<file path="config.mk">
export PLATFORM = ihp-sg13g2
export DESIGN_NAME = event_stream_monitor_flat
export DESIGN_NICKNAME = d
export VERILOG_FILES = /design/src/rtl/event_stream_monitor_if.sv /design/src/rtl/event_stream_monitor.sv /design/src/flat_wrapper.sv
export SDC_FILE = /design/constraint.sdc
export NUM_CORES = 1
export LEC_CHECK = 0
export BUFFER_PORTS_ARGS = -buffer_cell sg13g2_buf_2
export CAP_MARGIN = 20
export CORE_MARGIN = 24
export CORE_UTILIZATION = 55
export DETAILED_ROUTE_END_ITERATION = 10
export PLACE_DENSITY = 0.82
export SYNTH_ARGS = -nofsm -noshare
export SYNTH_HDL_FRONTEND = slang
export SYNTH_SLANG_ARGS = --single-unit
</file>
<file path="constraint.sdc">
create_clock -name clk -period 2.5 [get_ports clk]
set_input_delay 0.75 -clock clk [delete_from_list [all_inputs] [get_ports clk]]
set_output_delay 0.75 -clock clk [all_outputs]
set_load 0.1 [all_outputs]
</file>
<file path="src/rtl/event_stream_monitor_if.sv">
// Stream bundle between an event source and the event_stream_monitor.
// The master drives the events; the slave (the monitor) returns the evaluated streams and counters.
interface event_stream_monitor_if #(
  parameter int N_IN  = 2,
  parameter int W     = 32,
  parameter int DEPTH = 3
);
  logic                 en;
  logic [N_IN*W-1:0]    x;
  logic [N_IN-1:0]      new_x;
  logic [W-1:0]         a_out;
  logic                 a_valid;
  logic [DEPTH*W-1:0]   b_out;
  logic                 b_valid;
  logic [15:0]          evt_cnt;
  logic [15:0]          drop_cnt;

  modport master (
    output en, x, new_x,
    input  a_out, a_valid, b_out, b_valid, evt_cnt, drop_cnt
  );

  modport slave (
    input  en, x, new_x,
    output a_out, a_valid, b_out, b_valid, evt_cnt, drop_cnt
  );
endinterface

</file>
<file path="src/rtl/event_stream_monitor.sv">
// Two-stage event monitor: capture lanes on an event, then evaluate the lane sum
// (stream a) and the lane-0 history (stream b). Also counts accepted and dropped events.
module event_stream_monitor #(
  parameter int N_IN  = 2,
  parameter int W     = 32,
  parameter int DEPTH = 3
) (
  input  logic                  clk,
  input  logic                  rst,
  event_stream_monitor_if.slave bus
);

  logic                 s1_vld_q;
  logic [N_IN*W-1:0]    s1_x_q;
  logic [N_IN-1:0]      s1_new_q;
  logic [W-1:0]         a_q, a_d;
  logic                 a_vld_q;
  logic [DEPTH*W-1:0]   b_q, b_d;
  logic                 b_vld_q;
  logic [15:0]          evt_q, drop_q;
  logic                 evt;
  logic                 eval_a, eval_b;

  assign evt    = |bus.new_x;
  assign eval_a = s1_vld_q && (&s1_new_q);
  assign eval_b = s1_vld_q && s1_new_q[0];

  // Sum wraps naturally modulo 2^W; history shifts toward the oldest entry.
  always_comb begin
    a_d = '0;
    for (int i = 0; i < N_IN; i++) begin
      a_d = a_d + s1_x_q[i*W +: W];
    end
    b_d = b_q;
    b_d[W-1:0] = s1_x_q[W-1:0];
    for (int k = 1; k < DEPTH; k++) begin
      b_d[k*W +: W] = b_q[(k-1)*W +: W];
    end
  end

  always_ff @(posedge clk or negedge rst) begin
    if (!rst) begin
      s1_vld_q <= 1'b0;
      s1_x_q   <= '0;
      s1_new_q <= '0;
      a_q      <= '0;
      a_vld_q  <= 1'b0;
      b_q      <= '0;
      b_vld_q  <= 1'b0;
      evt_q    <= '0;
      drop_q   <= '0;
    end else begin
      if (evt && bus.en && (evt_q != 16'hFFFF)) begin
        evt_q <= evt_q + 16'd1;
      end
      if (evt && !bus.en && (drop_q != 16'hFFFF)) begin
        drop_q <= drop_q + 16'd1;
      end
      if (bus.en) begin
        s1_vld_q <= evt;
        if (evt) begin
          s1_x_q   <= bus.x;
          s1_new_q <= bus.new_x;
        end
        a_vld_q <= eval_a;
        if (eval_a) begin
          a_q <= a_d;
        end
        b_vld_q <= eval_b;
        if (eval_b) begin
          b_q <= b_d;
        end
      end else begin
        // Frozen: both stages keep their contents, only the pulses drop.
        a_vld_q <= 1'b0;
        b_vld_q <= 1'b0;
      end
    end
  end

  assign bus.a_out    = a_q;
  assign bus.a_valid  = a_vld_q;
  assign bus.b_out    = b_q;
  assign bus.b_valid  = b_vld_q;
  assign bus.evt_cnt  = evt_q;
  assign bus.drop_cnt = drop_q;

endmodule

</file>
<file path="src/flat_wrapper.sv">
// flat-port wrapper written by rule: the top's interface ports become plain ports
module event_stream_monitor_flat 
#(
  parameter int N_IN  = 2,
  parameter int W     = 32,
  parameter int DEPTH = 3
)
  (clk, rst, bus_en, bus_x, bus_new_x, bus_a_out, bus_a_valid, bus_b_out, bus_b_valid, bus_evt_cnt, bus_drop_cnt);
  event_stream_monitor_if #(.N_IN(N_IN), .W(W), .DEPTH(DEPTH)) bus_i ();
  input  logic clk;
  input  logic rst;
  input wire logic [$bits(bus_i.en)-1:0] bus_en;
  input wire logic [$bits(bus_i.x)-1:0] bus_x;
  input wire logic [$bits(bus_i.new_x)-1:0] bus_new_x;
  output wire logic [$bits(bus_i.a_out)-1:0] bus_a_out;
  output wire logic [$bits(bus_i.a_valid)-1:0] bus_a_valid;
  output wire logic [$bits(bus_i.b_out)-1:0] bus_b_out;
  output wire logic [$bits(bus_i.b_valid)-1:0] bus_b_valid;
  output wire logic [$bits(bus_i.evt_cnt)-1:0] bus_evt_cnt;
  output wire logic [$bits(bus_i.drop_cnt)-1:0] bus_drop_cnt;
  assign bus_i.en = bus_en;
  assign bus_i.x = bus_x;
  assign bus_i.new_x = bus_new_x;
  assign bus_a_out = bus_i.a_out;
  assign bus_a_valid = bus_i.a_valid;
  assign bus_b_out = bus_i.b_out;
  assign bus_b_valid = bus_i.b_valid;
  assign bus_evt_cnt = bus_i.evt_cnt;
  assign bus_drop_cnt = bus_i.drop_cnt;
  event_stream_monitor #(.N_IN(N_IN), .W(W), .DEPTH(DEPTH)) u_core (.clk(clk), .rst(rst), .bus(bus_i));
endmodule
</file>
==> key figures <==
Timing
  – Clock period minus worst slack: between 2 and 2.5 ns
  – Max Clock Skew: 0.00581 ns
  – Slew HR: 0.881
  – Period utilization: 0.910
  – Max Freq: roughly 440 MHz
  – Fin. Hold Viols: 0
  – Max-fanout violation count: 0
  – RSZ-0062 raised after global routing: no
  – Endpoints failing setup: 0
  – Max-slew violation count: 0
  – Worst-Margin Slew: roughly 0.30 ns
  – Post-Route Setup TNS: 0 ns

Route
  – DRC violations left: 0
  – Detailed Route WL: ~38 mm
  – DR vias/cell: 6.13
  – Drt pass-1 iters: 5
  – Metal2 Wirelength: between 20 and 25 mm
  – Via count: between 7000 and 8000
  – Initial DRC Count: between 300 and 400
  – DR WL Metal4: 847 um
  – WL per Instance: roughly 33 um
  – Metal3 routed wirelength: 16.4 mm
  – Final ANT Viol Nets: 0

Global routing
  – Largest net degree at the start of global routing: 9
  – First-pass GRT wire length: 56.3 mm
  – Overflow after GRT: 0
  – Vias in the first global route: 7599
  – Initial antenna violation count: 0
  – GRT Total Usage: 0.0890

Clock tree
  – CTS tree: done
  – Cts bufs inserted: 38
  – Clk slew on worst S/H paths: 0.03 ns
  – Skew-Pair Late Insertion Delay: roughly 0.29 ns
  – # H-tree levels: 3
  – TritonCTS Sinks: 229
  – Maximum buffer depth of the clock tree: 3
  – # hold bufs at CTS: 0
  – Root buf cell: buf_8

Final layout
  – Ratio of cells with drive above 1 in the final layout: 0.256
  – Inserted Diodes: 0
  – Commonest non-fill, non-tap cell in the layout: buf_2
  – Fin area: between 0.02 and 0.025 sq mm
  – Layout net count: between 1000 and 1500
  – Area growth syn-to-layout: 19.4%
  – Commonest non-fill, non-tap cells in the layout: buf_2 (237), dfrbpq_1 (226), mux2_1 (160)
  – Core Util, Final: 0.677
  – Number of fill cells in the layout: around 1500

Die
  – Top Ports: about 230
  – # Taps: 0
  – Initial Utilization: 0.567
  – FP Rows: between 40 and 50
  – Die X-Extent: 235 um
  – Core box area: 0.0338 sq mm
  – Die Ht: 235 um
  – Die footprint: roughly 0.055 sq mm

Worst setup path
  – Cell count of the worst reg-to-reg path: 15
  – Crit-path cells: a21o_1, a21oi_2, a22oi_1, a221oi_1, buf_4, o21ai_1, o21ai_1, nand3_1, nand4_1, buf_4, a21oi_1, or3_2, a21o_2, xnor2_1, o21ai_1
  – WS Path Type: flop to flop
  – Setup crit end kind: flop
  – Req. time, crit path: roughly 2.7 ns
  – R2R Path Start: u_core.s1_x_q[0]
  – Most common cell on crit path: o21ai_1
  – Reg2Reg Setup Slack: around 0.23 ns
  – Crit start category: flop
  – CP Max Fanout: 6
  – Worst path slowest cell: dfrbpq_1
  – Arrival time worst endpoint: 2.43 ns
  – Terminus of the critical flop-to-flop path: u_core.bus.a_out[29]
  – Maximum single-stage delay on the critical path: 0.22 ns

Placement
  – GP Congestion: slightly below 0.6
  – Hpwl dp: around 30 mm
  – Area post-placement: 0.0211 sq mm
  – Port buffer count: 230

Logic synthesis
  – Mapped Area: between 0.015 and 0.02 sq mm
  – Syn Inst Count: just under 900
  – Seq/Total Area, Yosys: 0.586
  – Most area-consuming cells after synthesis: dfrbpq_1 (59%), mux2_1 (15%), xnor2_1 (5.1%), o21ai_1 (3.0%), nand2_1 (2.5%)
  – Library cells used by synthesis: 35
  – Syn_area_per_cell: ~22 sq um
  – Syn Nets: 937
  – Synth Warn #: 1
  – Flip-flop and latch count after synthesis: ~230
  – Synth top area share: 0.586
  – Synth area leader: dfrbpq_1

Status
  – Status: finished clean

Hold path
  – Hold Crit Endpoint: u_core.bus.a_out[1]
  – Hold path start: u_core.bus.a_out[1]
  – Hold Crit Class: flop to flop
  – Worst hold stages: 2

Power
  – Leak pwr: between 800 and 900 nW
  – Pwr Density: 709 mW/mm^2
  – Peak VDD IR: 11300 uV
  – Power Total: approximately 0.016 W

Run
  – Number of max-cap violations: 0
-- final cells by class --
cell class / count / area [sq um] / share of cell area
repair buffers: 322 / 2820 / 0.123
inverters: 15 / 81.6 / 0.00357
multi-input cells: 554 / 7050 / 0.308
clock buffers: 42 / 1690 / 0.0738
flip-flops and latches: 229 / 11200 / 0.491
-- cell usage after synthesis, drive strengths merged --
cell      n
nand2b   11
a22oi     5
o21ai    63
nand4    11
a21oi    20
and3      6
nand2    66
a221oi    7
xnor2    67
buf      70
xor2     22
dfrbpq  229
and2     10
nand3b    1
a21o     16
or2       7
nor2     29
nand3    22
nor3      9
inv      15
or3       4
nor4      5
and4      5
mux2    162
nor2b     6
-- how the worst max path moves through the flow --
stage	start	endpoint	slack, ns
after floorplan	u_core.bus.drop_cnt[6]	u_core.bus.drop_cnt[12]	0.39
after global placement	u_core.s1_x_q[7]	u_core.bus.a_out[30]	0.24
after detailed placement	u_core.s1_x_q[0]	u_core.bus.a_out[30]	0.14
after CTS	u_core.s1_x_q[39]	u_core.bus.a_out[30]	0.14
after global routing	u_core.s1_x_q[11]	u_core.bus.a_out[29]	0.02
final	u_core.s1_x_q[0]	u_core.bus.a_out[29]	0.23
-- stage by stage --
| step | worst slack [ns] | hold slack [ns] | cells |
|---|---|---|---|
| final | 0.226 | 0.282 | 1162 |
| after global routing | 0.0159 | 0.297 | 1162 |
| after CTS | 0.143 | 0.284 | 1157 |
| after detailed placement | 0.144 | 0.276 | 1115 |
| after global placement | 0.242 | 0.272 | 1115 |
| after floorplan | 0.387 | 0.269 | 868 |
-- cells by family (layout without fill, tap and decap cells) --
group / count (synthesis) / in the layout / share of synthesized area
muxes: 162 / 162 / 0.154
xor gates and xnor gates: 89 / 89 / 0.0675
buffers and inverters: 85 / 379 / 0.0461
and+or+nand+nor: 192 / 192 / 0.0884
AOI/OAI and AO/OA: 111 / 111 / 0.0585
DFF: 229 / 229 / 0.586
-- power by group --
group,total [W],switching (W),internal [W]
Clock,0.00322,0.00108,0.00215
Combinational,0.00587,0.00449,0.00138
Sequential,0.00712,0.000603,0.00651
-- repair_timing --
item / in CTS / in global routing
setup endpoints to repair: 0 / 3
setup buffers: 0 / 5
gates resized for setup: 0 / 5
-- sequential cells by signal, summed over array words and instances (netlist names) --
name / count
u_core.bus.a_valid: 1
u_core.bus.b_out: 96
u_core.s1_new_q: 2
u_core.bus.a_out: 32
u_core.bus.drop_cnt: 16
u_core.s1_vld_q: 1
u_core.bus.evt_cnt: 16
u_core.s1_x_q: 64
u_core.bus.b_valid: 1
-- per-layer routing --
metal / track usage / vias to the layer above / share of wire
Metal3: 0.139 / 127 / 0.43
Metal5: 0 / - / 0.000079
Metal2: 0.226 / 3236 / 0.54
Metal4: 0.000636 / 2 / 0.022
Metal1: - / 3763 / -
-- critical path, delay by kind of cell, from the launching register on --
family | cells | cell delay, ns
flops | 1 | 0.22
compound gates | 9 | 1.15
buf+inv | 2 | 0.25
xor+xnor | 1 | 0.10
simple gates | 3 | 0.42
(Power assumes the default switching activity.)
